<file path="src/rtl/tracker_row_sequencer_if.sv">
// Control and voice-side signals of the tracker row sequencer.
// The master side is the pattern/config logic; the slave side is the sequencer.
interface tracker_row_sequencer_if #(
    parameter int TEMPO_W = 24,
    parameter int FREQ_W  = 32,
    parameter int AW      = 6
);
    logic               start;
    logic               stop;
    logic [TEMPO_W-1:0] tempo_div;
    logic [AW-1:0]      loop_len;
    logic               wr_en;
    logic [AW-1:0]      wr_addr;
    logic [7:0]         wr_data;
    logic [FREQ_W-1:0]  freq_word;
    logic               gate;
    logic               note_on;
    logic [AW-1:0]      row;
    logic               row_strobe;
    logic               busy;

    modport master (
        output start, stop, tempo_div, loop_len, wr_en, wr_addr, wr_data,
        input  freq_word, gate, note_on, row, row_strobe, busy
    );
    modport slave (
        input  start, stop, tempo_div, loop_len, wr_en, wr_addr, wr_data,
        output freq_word, gate, note_on, row, row_strobe, busy
    );
endinterface

</file>
<file path="src/rtl/tracker_row_sequencer.sv">
// Plays a note pattern row by row at a programmable tempo, driving the DDS
// phase increment plus gate / note-on pulses for the voice path.
module tracker_row_sequencer #(
    parameter int ROWS    = 64,
    parameter int TEMPO_W = 24,
    parameter int FREQ_W  = 32
) (
    input  logic                    clk,
    input  logic                    rst_active_low,
    tracker_row_sequencer_if.slave  bus
);
    localparam int AW = $clog2(ROWS);

    typedef enum logic [1:0] {IDLE, FETCH, APPLY, PLAY} state_t;

    state_t             state_q, state_d;
    logic [AW-1:0]      ptr_q, ptr_d;
    logic [AW-1:0]      row_q, row_d;
    logic [TEMPO_W-1:0] cnt_q, cnt_d;
    logic [FREQ_W-1:0]  freq_q, freq_d;
    logic               gate_q, gate_d;
    logic               note_on_q, note_on_d;
    logic               row_strobe_q, row_strobe_d;
    logic               busy_q, busy_d;
    logic [7:0]         entry;

    logic [7:0] mem [ROWS];

    // Pattern storage has no reset; the read below sees pre-write contents on a same-edge write.
    always_ff @(posedge clk) begin
        if (bus.wr_en) mem[bus.wr_addr] <= bus.wr_data;
    end

    function automatic logic [FREQ_W-1:0] note_freq(input logic [6:0] note);
        logic [3:0]  oct;
        logic [3:0]  semi;
        logic [19:0] base;
        oct  = 4'(note / 7'd12);
        semi = 4'(note % 7'd12);
        case (semi)
            4'd0:    base = 20'd359575;
            4'd1:    base = 20'd380953;
            4'd2:    base = 20'd403601;
            4'd3:    base = 20'd427596;
            4'd4:    base = 20'd453018;
            4'd5:    base = 20'd479951;
            4'd6:    base = 20'd508485;
            4'd7:    base = 20'd538716;
            4'd8:    base = 20'd570743;
            4'd9:    base = 20'd604727;
            4'd10:   base = 20'd640679;
            default: base = 20'd678769;
        endcase
        return {{(FREQ_W-20){1'b0}}, base >> (4'd10 - oct)};
    endfunction

    always_comb begin
        state_d      = state_q;
        ptr_d        = ptr_q;
        row_d        = row_q;
        cnt_d        = cnt_q;
        freq_d       = freq_q;
        gate_d       = gate_q;
        note_on_d    = 1'b0;
        row_strobe_d = 1'b0;
        entry        = mem[ptr_q];

        if (bus.stop) begin
            state_d = IDLE;
            gate_d  = 1'b0;
        end else if (bus.start) begin
            state_d = FETCH;
            ptr_d   = '0;
        end else begin
            case (state_q)
                // Read and decode in one step so the new row sounds on the strobe cycle.
                FETCH: begin
                    state_d      = APPLY;
                    row_d        = ptr_q;
                    row_strobe_d = 1'b1;
                    if (entry[7]) begin
                        freq_d    = note_freq(entry[6:0]);
                        gate_d    = 1'b1;
                        note_on_d = 1'b1;
                    end else if (entry == 8'h00) begin
                        gate_d = 1'b0;
                    end
                end
                // APPLY + (P-2) PLAY cycles + FETCH = P cycles between strobes.
                APPLY: begin
                    state_d = PLAY;
                    cnt_d   = (bus.tempo_div < TEMPO_W'(4)) ? TEMPO_W'(1)
                                                            : bus.tempo_div - TEMPO_W'(3);
                end
                PLAY: begin
                    if (cnt_q == '0) begin
                        state_d = FETCH;
                        ptr_d   = (ptr_q >= bus.loop_len) ? '0 : ptr_q + AW'(1);
                    end else begin
                        cnt_d = cnt_q - TEMPO_W'(1);
                    end
                end
                default: ;
            endcase
        end
        busy_d = (state_d != IDLE);
    end

    always_ff @(posedge clk or negedge rst_active_low) begin
        if (!rst_active_low) begin
            state_q      <= IDLE;
            ptr_q        <= '0;
            row_q        <= '0;
            cnt_q        <= '0;
            freq_q       <= '0;
            gate_q       <= 1'b0;
            note_on_q    <= 1'b0;
            row_strobe_q <= 1'b0;
            busy_q       <= 1'b0;
        end else begin
            state_q      <= state_d;
            ptr_q        <= ptr_d;
            row_q        <= row_d;
            cnt_q        <= cnt_d;
            freq_q       <= freq_d;
            gate_q       <= gate_d;
            note_on_q    <= note_on_d;
            row_strobe_q <= row_strobe_d;
            busy_q       <= busy_d;
        end
    end

    assign bus.freq_word  = freq_q;
    assign bus.gate       = gate_q;
    assign bus.note_on    = note_on_q;
    assign bus.row        = row_q;
    assign bus.row_strobe = row_strobe_q;
    assign bus.busy       = busy_q;
endmodule

</file>
<file path="src/flat_wrapper.sv">
// flat-port wrapper written by rule: the top's interface ports become plain ports
module tracker_row_sequencer_flat 
#(
    parameter int ROWS    = 64,
    parameter int TEMPO_W = 24,
    parameter int FREQ_W  = 32
)
  (clk, rst_active_low, bus_start, bus_stop, bus_tempo_div, bus_loop_len, bus_wr_en, bus_wr_addr, bus_wr_data, bus_freq_word, bus_gate, bus_note_on, bus_row, bus_row_strobe, bus_busy);
  tracker_row_sequencer_if #(.TEMPO_W(TEMPO_W), .FREQ_W(FREQ_W), .AW(6)) bus_i ();
  input  logic clk;
  input  logic rst_active_low;
  input wire logic [$bits(bus_i.start)-1:0] bus_start;
  input wire logic [$bits(bus_i.stop)-1:0] bus_stop;
  input wire logic [$bits(bus_i.tempo_div)-1:0] bus_tempo_div;
  input wire logic [$bits(bus_i.loop_len)-1:0] bus_loop_len;
  input wire logic [$bits(bus_i.wr_en)-1:0] bus_wr_en;
  input wire logic [$bits(bus_i.wr_addr)-1:0] bus_wr_addr;
  input wire logic [$bits(bus_i.wr_data)-1:0] bus_wr_data;
  output wire logic [$bits(bus_i.freq_word)-1:0] bus_freq_word;
  output wire logic [$bits(bus_i.gate)-1:0] bus_gate;
  output wire logic [$bits(bus_i.note_on)-1:0] bus_note_on;
  output wire logic [$bits(bus_i.row)-1:0] bus_row;
  output wire logic [$bits(bus_i.row_strobe)-1:0] bus_row_strobe;
  output wire logic [$bits(bus_i.busy)-1:0] bus_busy;
  assign bus_i.start = bus_start;
  assign bus_i.stop = bus_stop;
  assign bus_i.tempo_div = bus_tempo_div;
  assign bus_i.loop_len = bus_loop_len;
  assign bus_i.wr_en = bus_wr_en;
  assign bus_i.wr_addr = bus_wr_addr;
  assign bus_i.wr_data = bus_wr_data;
  assign bus_freq_word = bus_i.freq_word;
  assign bus_gate = bus_i.gate;
  assign bus_note_on = bus_i.note_on;
  assign bus_row = bus_i.row;
  assign bus_row_strobe = bus_i.row_strobe;
  assign bus_busy = bus_i.busy;
  tracker_row_sequencer #(.ROWS(ROWS), .TEMPO_W(TEMPO_W), .FREQ_W(FREQ_W)) u_core (.clk(clk), .rst_active_low(rst_active_low), .bus(bus_i));
endmodule
</file>
<file path="config.mk">
export PLATFORM = asap7
export DESIGN_NAME = tracker_row_sequencer_flat
export DESIGN_NICKNAME = d
export VERILOG_FILES = /design/src/rtl/tracker_row_sequencer_if.sv /design/src/rtl/tracker_row_sequencer.sv /design/src/flat_wrapper.sv
export SDC_FILE = /design/constraint.sdc
export NUM_CORES = 1
export LEC_CHECK = 0
export BUFFER_PORTS_ARGS = -buffer_cell BUFx2_ASAP7_75t_R
export CAP_MARGIN = 20
export CORE_MARGIN = 1
export CORE_UTILIZATION = 45
export CORNER = TC
export DETAILED_ROUTE_END_ITERATION = 8
export GPL_TIMING_DRIVEN = 0
export PLACE_DENSITY = 0.62
export SLEW_MARGIN = 20
export SYNTH_ARGS = -nofsm -noshare
export SYNTH_HDL_FRONTEND = slang
export SYNTH_SLANG_ARGS = --single-unit
</file>
<file path="constraint.sdc">
# times in ps, capacitances in fF
create_clock -name clk -period 1235 [get_ports clk]
set_clock_uncertainty 15 [all_clocks]
set_input_delay 61.75 -clock clk [delete_from_list [all_inputs] [get_ports clk]]
set_output_delay 61.75 -clock clk [all_outputs]
set_load 5 [all_outputs]
</file>
==> impl_metrics.ini, run 1 <==
[cts]
numClockSinks = 574
tritoncts = built
cts-buffers-inserted = 34
clkLatencyLatePin_ps = 99
clock_path_buffers = 3
cts-root-buf = BUFx8
clk_pin_slew_worst_paths_ps = 17
h-tree-depth = 2

[route]
vias_per_cell = 8.99
first_iter_violations = 1009
num_vias = 36100
wire_per_inst_um = 3.88
ant_nets = 0
wl_m2_mm = 5.54
route.detailed.drc = 0
route.m3.wl_mm = 7.42
dr.pass1.iters = 5
dr_wl_m4_mm = 2.05
wirelength_mm = 15.6

[critical_path]
worstPathMaxFanout = 10
path_cells = BUFx2 -> NOR2x1 -> BUFx2 -> BUFx2 -> AOI221x1 -> AOI221x1 -> AOI22x1 -> NAND2x1 -> BUFx2 -> AND2x2 -> AOI221x1 -> NAND2x1 -> BUFx3 -> AND3x1 -> AO21x1 -> AOI221x1 -> OA22x2 -> OA211x2
worst-path-buf-inv = 5
cp_top_family = compound AO/OA/AOI/OAI gates
rrSetupSlack_ps = 388
cp_num_cells = 18
end_kind = flop
path_class = flop to flop
cp_slowest_cell = DFFASRHQNx1
cp_slowest_stage_delay_ps = 86
crit_required_ps = 1304
arrival_ps = 916
cp-start-kind = flop
r2r-end = u_core.bus.freq_word[7]
r2r-start = u_core.ptr_q[2]
r2r_cells = 18

[power_and_ir_drop]
p_per_area_nw_per_um2 = 4860
p_int_mw = 1.45
p_seq_frac = 0.336
p_sw_frac = 0.373
power_mw = 2.32
p_clk_frac = 0.198
ir_drop_mv = 2.15
p_comb_frac = 0.465
power.leakage_nw = 410
switching_power_mw = 0.866

[yosys]
synthArstFlopShare = 0.108
yosys.area.top_type_share = 0.337
synth-seq-area-share = 0.390
synth_top_area_cell = DFFHQNx1
yosysUniqueCellTypes = 50
synth_warnings = 1
avgSynthCellArea_um2 = 0.126
synth.cell_area_um2 = 443
ys_seq_elements = 574
synth_area_leaders = DFFHQNx1 34%, AO21x1 10%, NAND2x1 8.2%
ys.flop_type = DFFHQNx1
syn_inst = 3512

[worst_hold_path]
min_path_type = input port to flop
hold-path-cell-count = 4
min_to = u_core.cnt_q[0]
worstHoldStart = bus_tempo_div[0]

[floorplan]
die_area_um2 = 1110
fp.dieW_um = 33.4
pin_count = 91
die_h_um = 33.4
row_count = 115
start_util = 0.456
fp.coreArea_um2 = 972

[cells_and_area]
fin_util = 0.491
fin_cells = 4017
final_cell_mix = 518 x AO21x1, 512 x DFFHQNx1, 415 x NAND2x1, 373 x BUFx2, 278 x NOR2x1
syn_to_final_growth_pct = 7.60
n_antenna_cell = 0
fin_nets = 3753
final_area_um2 = 477
fillers = 5286
drive_gt1_frac = 0.315
final_common_cell = AO21x1

[sta]
fin_setup_tns_ps = 0
setup_viol = 0
timing.final.ws_setup_ps = 388
relSlewSlack = 0.581
rsz0062_at_grt = no
fmax_ghz = 1.18
fin_crit_ps = 847
worst_pin_slew_ps = 134
timing_hold_violations_final = 0
fin_crit_sh = 0.686
maxSlewViolCount = 0
hold_slack_ps = 5.61

[global_routing]
track_usage = 0.161
grt_max_degree = 25
grt_pass1_wl_mm = 21.0
grt_pass1_vias = 29300
overflow = 0

[place]
port_buffers = 67
place.gp.congestion = 0.669
dp_slack_ps = 426
postPlaceCellArea_um2 = 461
dp_cells = 3942
hpwl_mm = 10.9

[status]
status = completed

[job]
cap_violations = 0
registers in the layout, indices dropped and copies added (netlist names):
signal,cells
u_core.bus.row,6
u_core.bus.note_on,1
u_core.bus.gate,1
u_core.mem,512
u_core.ptr_q,6
u_core.bus.busy,1
u_core.cnt_q,24
u_core.state_q,2
u_core.bus.row_strobe,1
u_core.bus.freq_word,20
tightest hold or removal path: stages:
cell,delay [ps]
BUFx2,13
BUFx2,20
AO221x1,25
OAI21x1,8
synthesized netlist by cell type (2+ instances only):
cell and count:
AO21x1 518, DFFHQNx1 512, NAND2x1 415, BUFx2 288, NOR2x1 278, OA21x2 267, INVx1 192, AND2x2 187
OA211x2 162, AND3x1 131, OR3x1 100, DFFASRHQNx1 62, AO22x1 38, AO221x1 35, OR2x2 34, AO32x1 33
AOI21x1 30, OAI21x1 29, XNOR2x2 21, AOI22x1 19, BUFx3 18, AND4x1 16, AOI221x1 16, OR4x1 16
OAI22x1 12, AOI211x1 9, AND5x1 7, MAJx2 7, OA33x2 7, AO33x2 6, OR5x1 6, AO222x2 5
OA31x2 5, AO211x2 4, BUFx6f 4, NOR3x1 4, OA22x2 4, AO31x2 2, BUFx4f 2
metal layers:
layer | global-route usage | share of wire | vias to the layer above
M3 | 0.327 | 0.48 | 3066
M6 | 0.00194 | 0.0022 | 0
M1 | - | - | 12400
M2 | 0.370 | 0.36 | 20200
M4 | 0.0521 | 0.13 | 394
M7 | 0 | 0 | -
M5 | 0.0349 | 0.034 | 26
kinds of logic (layout without fill, tap and decap cells):
family          after synthesis  in the layout  synth area share
flops                       574            574             0.390
fa+ha+maj                     7              7           0.00207
compound gates             1202           1202             0.288
other cells                   2             74          0.000197
xor+xnor                     23             23           0.00835
buf+inv                     507            652            0.0726
simple gates               1197           1197             0.239
final cells by class:
type,count,area [µm²],area share
Buffer,313,23.6,0.0496
Tie cell,74,3.24,0.00678
Clock buffer,56,14.8,0.0310
Tap cell,288,8.40,0.0176
Inverter,194,8.54,0.0179
Multi-Input combinational cell,2429,238,0.500
Timing Repair Buffer,84,6.69,0.0140
Sequential cell,574,173,0.362
Clock inverter,5,0.656,0.00138
power by group through the flow:
| stage | registers (mW) | clock network [mW] | logic [mW] |
|---|---|---|---|
| 2_1_floorplan | 0.786 | 0 | 0.867 |
| 3_3_place_gp | 0.797 | 0 | 1.05 |
| 3_5_place_dp | 0.796 | 0 | 1.05 |
| 4_1_cts | 0.780 | 0.457 | 1.06 |
| 5_1_grt | 0.785 | 0.472 | 1.10 |
| 6_report | 0.780 | 0.460 | 1.08 |
worst max path at each step:
stage	start	end
6_report	u_core.ptr_q[2]	u_core.bus.freq_word[7]
5_1_grt	u_core.ptr_q[2]	u_core.bus.freq_word[7]
4_1_cts	u_core.ptr_q[2]	u_core.bus.freq_word[7]
3_5_place_dp	u_core.ptr_q[2]	u_core.bus.freq_word[7]
3_3_place_gp	u_core.ptr_q[2]	u_core.bus.freq_word[7]
2_1_floorplan	u_core.ptr_q[2]	u_core.bus.freq_word[2]
what timing repair did:
| item | 4_1_cts | 5_1_grt |
|---|---|---|
| hold buffers | 14 | 0 |
| gates resized for setup | 0 | 0 |
| endpoints found under the hold margin | 57 | 0 |
| setup buffers | 0 | 0 |
(Power assumes the default switching activity.)
==> run 2: changes to the inputs <==
--- a/config.mk
+++ b/config.mk
@@ -12,7 +12,7 @@
 export CORNER = TC
 export DETAILED_ROUTE_END_ITERATION = 8
 export GPL_TIMING_DRIVEN = 0
-export PLACE_DENSITY = 0.62
+export PLACE_DENSITY = 0.64
 export SLEW_MARGIN = 20
 export SYNTH_ARGS = -nofsm -noshare
 export SYNTH_HDL_FRONTEND = slang
==> constraint.sdc (replaced) <==
# times in ps, capacitances in fF
create_clock -name clk -period 769 [get_ports clk]
set_clock_uncertainty 15 [all_clocks]
set_input_delay 38.45 -clock clk [delete_from_list [all_inputs] [get_ports clk]]
set_output_delay 38.45 -clock clk [all_outputs]
set_load 5 [all_outputs]
==> run 2 against run 1 <==
Effect of this change:
- the run now ends with setup timing unresolved
- cell count grew 1.5%
- first-iteration DRC count shrank 8.3%
- critical path depth is 1 lower
- sequential power grew 60%
- clock-buffer cell count down 5
==> impl_metrics.ini, run 2 (synthesis gave the netlist of run 1 again) <==
[sta]
fmax_ghz = 1.28
fin_crit_ps = 782
hold_slack_ps = 5.68
timing_hold_violations_final = 0
setup_viol = 2
relSlewSlack = 0.542
maxSlewViolCount = 0
fin_crit_sh = 1.02
timing.final.ws_setup_ps = -12.8
worst_pin_slew_ps = 146

[floorplan]
die_h_um = 33.4
pin_count = 91
die_area_um2 = 1110
fp.coreArea_um2 = 972
start_util = 0.456
fp.dieW_um = 33.4
row_count = 115

[cts]
clkLatencyLatePin_ps = 100
cts-root-buf = BUFx8
numClockSinks = 574
cts-buffers-inserted = 34
h-tree-depth = 2
clock_path_buffers = 3
clk_pin_slew_worst_paths_ps = 24
tritoncts = built

[place]
place.gp.congestion = 0.671
hpwl_mm = 10.8
port_buffers = 67
postPlaceCellArea_um2 = 461

[worst_hold_path]
worstHoldStart = bus_wr_data[6]
min_to = u_core.mem[14][6]
hold-path-cell-count = 4
min_path_type = input port to flop

[critical_path]
cp_top_family = buffers and inverters
crit_required_ps = 839
r2r-start = u_core.ptr_q[0]
path_cells = BUFx6f -> BUFx2 -> BUFx2 -> BUFx2 -> BUFx2 -> OA211x2 -> OR3x1 -> AND3x1 -> OR3x1 -> AND3x1 -> NOR2x1 -> BUFx2 -> BUFx2 -> AO221x1 -> AOI221x1 -> AO222x2 -> OA21x2
worstPathMaxFanout = 10
r2r-end = u_core.bus.freq_word[8]
path_class = flop to flop
crit_top_cell = BUFx2
rrSetupSlack_ps = -13
cp_slowest_stage_delay_ps = 62
worst-path-buf-inv = 7
end_kind = flop
arrival_ps = 852
cp_slowest_cell = DFFASRHQNx1
r2r_cells = 17
cp-start-kind = flop

[job]
cap_violations = 0

[route]
ant_nets = 0
dr.pass1.iters = 4
first_iter_violations = 925
wirelength_mm = 15.5
num_vias = 36500
vias_per_cell = 8.94
route.detailed.drc = 0
wire_per_inst_um = 3.79

[global_routing]
overflow = 0
track_usage = 0.160
grt_pass1_vias = 29700
grt_max_degree = 27
grt_pass1_wl_mm = 20.9

[cells_and_area]
syn_to_final_growth_pct = 8.67
drive_gt1_frac = 0.327
fin_nets = 3815
final_common_cell = AO21x1
largest_register = u_core.mem
largest_reg_flops = 512
final_cell_mix = 518 x AO21x1, 512 x DFFHQNx1, 415 x NAND2x1, 413 x BUFx2, 277 x NOR2x1
final_area_um2 = 482
n_antenna_cell = 0

[power_and_ir_drop]
ir_drop_mv = 3.66
power.leakage_nw = 415
p_per_area_nw_per_um2 = 7750

[status]
violations = setup timing
status = finished, violations left
==> run 2: power by group <==
group | total (mW) | internal, mW | switching (mW) | leakage (nW)
sequential | 1.25 | 1.13 | 0.119 | 125
clock | 0.730 | 0.389 | 0.340 | 23.0
combinational | 1.75 | 0.812 | 0.940 | 267
total | 3.73 | 2.33 | 1.40 | 415
==> run 2: final cells by class <==
class | instances | area (µm²)
repair buffers | 146 | 11.4
multi-input cells | 2429 | 238
inverters | 194 | 8.54
clock buffers | 51 | 13.9
well taps | 288 | 8.40
plain buffers | 313 | 23.9
flip-flops and latches | 574 | 173
fillers | 5184 | 491
clock inverters | 10 | 1.25
tie cells | 74 | 3.24
==> run 2: worst register-to-register path, delay by kind of cell, from the launching register on <==
kind / cells / stage delay (ps)
buffers and inverters: 7 / 326
AO/OA/AOI/OAI: 5 / 216
AND/OR/NAND/NOR: 5 / 152
flip-flops: 1 / 62
==> run 2: per-stage QoR <==
step                cells  power [mW]  setup TNS, ps  setup slack [ps]  utilization
detailed placement   3941        2.97           -348             -40.4        0.474
finish               4079        3.73          -14.3             -12.8        0.496
global placement     3939        2.97           -377             -43.5        0.473
floorplan            3584        2.65              0               129            -
global route         4079        3.80        -0.0129           -0.0129        0.496
CTS                  4078        3.69              0              2.18        0.495
==> run 2: worst max path at each step <==
stage,cells after the start,start,endpoint
finish,17,u_core.ptr_q[0],u_core.bus.freq_word[8]
CTS,20,u_core.ptr_q[1],u_core.bus.freq_word[8]
detailed placement,18,u_core.ptr_q[2],u_core.bus.freq_word[7]
floorplan,17,u_core.ptr_q[2],u_core.bus.freq_word[2]
global placement,18,u_core.ptr_q[2],u_core.bus.freq_word[7]
global route,18,u_core.ptr_q[0],u_core.bus.freq_word[13]
==> run 2: layer usage <==
metal	wire, µm	part of all wire	track usage
M6	11	0.00071	0.000332
M3	7300	0.47	0.321
M7	0	0	0
M4	2230	0.14	0.0600
M5	550	0.036	0.0379
M2	5390	0.35	0.363
==> run 2: what timing repair did <==
| item | CTS | global route |
|---|---|---|
| hold endpoints to repair | 111 | 0 |
| pin swaps | 2 | 1 |
| endpoints found under the setup margin | 18 | 10 |
| gates resized for setup | 3 | 16 |
| hold buffers | 70 | 0 |
| setup buffers | 6 | 1 |
==> run 3: changes to the inputs <==
--- a/config.mk
+++ b/config.mk
@@ -5,6 +5,7 @@
 export SDC_FILE = /design/constraint.sdc
 export NUM_CORES = 1
 export LEC_CHECK = 0
+export ABC_AREA = 1
 export BUFFER_PORTS_ARGS = -buffer_cell BUFx2_ASAP7_75t_R
 export CAP_MARGIN = 20
 export CORE_MARGIN = 1
@@ -13,7 +14,7 @@
 export DETAILED_ROUTE_END_ITERATION = 8
 export GPL_TIMING_DRIVEN = 0
 export PLACE_DENSITY = 0.64
-export SLEW_MARGIN = 20
+export SLEW_MARGIN = 10
 export SYNTH_ARGS = -nofsm -noshare
 export SYNTH_HDL_FRONTEND = slang
 export SYNTH_SLANG_ARGS = --single-unit
==> run 3 against run 2 <==
Effect of this change:
- the flow now finishes without violations
- area after synthesis increased by 5.9%
- cell count increased by 7.7%
- sequential cell count unchanged
- register-to-register slack improved by 34 ps
- via count decreased by 3.2%
- wire length decreased by 7.1%
- largest cell class unchanged
==> impl_metrics.ini, run 3 <==
[power_and_ir_drop]
p_clk_frac = 0.136
p_int_mw = 2.54
p_seq_frac = 0.233
switching_power_mw = 2.47
p_comb_frac = 0.631
ir_drop_mv = 9.96
power.leakage_nw = 431
p_sw_frac = 0.493
p_per_area_nw_per_um2 = 9900

[yosys]
synth_top_area_cell = DFFHQNx1
synth_area_leaders = DFFHQNx1 32%, NAND2x1 9.7%, OA21x2 9.3%
ys_top_cells_by_count = 521 x NAND2x1, 512 x DFFHQNx1, 445 x NOR2x1, 430 x OA21x2, 416 x INVx1
ys_seq_elements = 574
yosys.area.top_type_share = 0.318
syn_inst = 3833
yosysUniqueCellTypes = 45
synth.cell_area_um2 = 470
synth_warnings = 1
synthArstFlopShare = 0.108
avgSynthCellArea_um2 = 0.123
synth-seq-area-share = 0.368
synth.most_common_cell = NAND2x1
ys.flop_type = DFFHQNx1

[critical_path]
path_cells = INVx2 -> BUFx6f -> BUFx4f -> BUFx3 -> BUFx3 -> AO21x1 -> AO21x1 -> OA211x2 -> OR3x1 -> AND3x1 -> NOR2x1 -> OAI21x1 -> NAND2x2 -> INVx1 -> NAND2x1 -> INVx1 -> NAND2x1 -> OAI21x1 -> AOI21x1 -> NOR2x1 -> NOR3x1 -> OAI21x1 -> NAND2x2
r2r-start = u_core.ptr_q[0]
r2r-end = u_core.bus.freq_word[8]
crit_required_ps = 828
crit_top_cell = OAI21x1
path_class = flop to flop
cp_slowest_cell = DFFASRHQNx1
worstPathMaxFanout = 10
cp_slowest_stage_delay_ps = 76
cp-start-kind = flop
r2r_cells = 23
end_kind = flop
arrival_ps = 807
cp_top_family = buffers and inverters
worst-path-buf-inv = 7
rrSetupSlack_ps = 21

[cts]
numClockSinks = 574
clock_path_buffers = 3
cts-root-buf = BUFx8
tritoncts = built
clk_pin_slew_worst_paths_ps = 16
clkLatencyLatePin_ps = 103
h-tree-depth = 2
cts-buffers-inserted = 34

[cells_and_area]
multi_input_comb_area_um2 = 255
largest_reg_flops = 512
syn_to_final_growth_pct = 7.73
n_antenna_cell = 0
drive_gt1_frac = 0.253
fin_cells = 4393
largest_register = u_core.mem
final_cell_mix = 519 x NAND2x1, 512 x DFFHQNx1, 444 x NOR2x1, 430 x OA21x2, 415 x INVx1
final_common_cell = NAND2x1
fillers = 5674
seq_area_um2 = 173
fin_util = 0.489
final_area_um2 = 506
fin_nets = 4123

[route]
ant_nets = 0
wl_m2_mm = 5.44
dr.pass1.iters = 4
wire_per_inst_um = 3.27
route.m3.wl_mm = 7.01
first_iter_violations = 697
wirelength_mm = 14.4
top_layer = M7
vias_per_cell = 8.04
route.detailed.drc = 0
dr_wl_m4_mm = 1.58
num_vias = 35300

[global_routing]
track_usage = 0.142
grt_pass1_vias = 29800
grt_max_degree = 29
grt_pass1_wl_mm = 19.9
overflow = 0

[sta]
timing_hold_violations_final = 0
fin_crit_ps = 748
fmax_ghz = 1.34
fin_crit_sh = 0.973
maxSlewViolCount = 0
fin_setup_tns_ps = 0
relSlewSlack = 0.443
setup_viol = 0
rsz0062_at_grt = no
timing.final.ws_setup_ps = 21.1
worst_pin_slew_ps = 178

[place]
dp_slack_ps = -25.8
place.gp.congestion = 0.641
hpwl_mm = 10.8
port_buffers = 74
dp_cells = 4279
postPlaceCellArea_um2 = 488

[floorplan]
die_area_um2 = 1180
pin_count = 91
fp.dieW_um = 34.3
die_h_um = 34.3
row_count = 119
fp.coreArea_um2 = 1040
start_util = 0.454

[worst_hold_path]
hold-path-cell-count = 6
worstHoldStart = bus_tempo_div[20]
min_to = u_core.cnt_q[20]
min_path_type = input port to flop

[status]
status = completed

[job]
cap_violations = 0
-- run 3: changes by cell type in the layout (fill, tap and decap cells not counted), moves of 158 or more --
cell / previous run / this run
OA21x2: 267 / 430
AND2x2: 187 / 29
OAI21x1: 29 / 243
INVx1: 192 / 415
AOI21x1: 30 / 220
NOR2x1: 277 / 444
-- run 3: metrics by stage --
stage                     power (mW)  hold WS, ps
final                           5.01         6.69
after global routing            5.17         1.70
after CTS                       4.97        0.285
after detailed placement        4.31         37.3
after global placement          4.30         42.2
after floorplan                 3.86         2.29
-- run 3: tightest hold or removal path, stage by stage --
cell,delay [ps]
BUFx2,13
INVx1,12
NOR2x1,14
OAI21x1,10
AND4x1,18
AOI21x1,9
-- run 3: routing by layer --
layer  up-vias  global-route usage
M7           -             0.00192
M6           6            0.000156
M5          10              0.0224
M4         219              0.0338
M3        2253               0.295
M2       19900               0.337
M1       12900                   -
-- run 3: cells by family (layout without fill, tap and decap cells) --
kind of cell,after synthesis,after routing,synth area share
compound gates,1397,1397,0.316
flops,574,574,0.368
buf+inv,709,899,0.0901
other cells,2,74,0.000186
simple gates,1117,1117,0.214
xor+xnor,34,34,0.0116
-- run 3: how the worst max path moves through the flow --
stage	startpoint	to	slack [ps]	cells after the start
floorplan	u_core.ptr_q[0]	u_core.bus.freq_word[11]	122	25
global placement	u_core.ptr_q[0]	u_core.bus.freq_word[3]	-30	20
detailed placement	u_core.ptr_q[0]	u_core.bus.freq_word[3]	-26	20
CTS	u_core.ptr_q[0]	u_core.bus.freq_word[3]	6	20
global route	u_core.ptr_q[0]	u_core.bus.freq_word[3]	2	20
finish	u_core.ptr_q[0]	u_core.bus.freq_word[8]	21	23
-- run 3: final cells by class --
cell class                 count  share of cell area
inverter                     424              0.0371
clock inverter                 4             0.00187
tie                           74             0.00640
timing repair buffer         134              0.0205
clock buffer                  53              0.0255
sequential                   574               0.341
buffer                       284              0.0466
tap                          298              0.0172
multi-input combinational   2548               0.503
-- run 3: repair_timing --
action	in CTS	in global routing
hold endpoints to repair	180	0
hold buffers	47	0
setup endpoints to repair	7	16
setup buffers	0	11
pin swaps	0	1
resized for setup	3	8
-- run 3: power by group through the flow --
stage	clock network, mW	registers (mW)	logic [mW]
3_3_place_gp	0	1.19	3.11
4_1_cts	0.678	1.17	3.13
6_report	0.680	1.17	3.16
5_1_grt	0.705	1.17	3.29
3_5_place_dp	0	1.19	3.12
2_1_floorplan	0	1.18	2.67
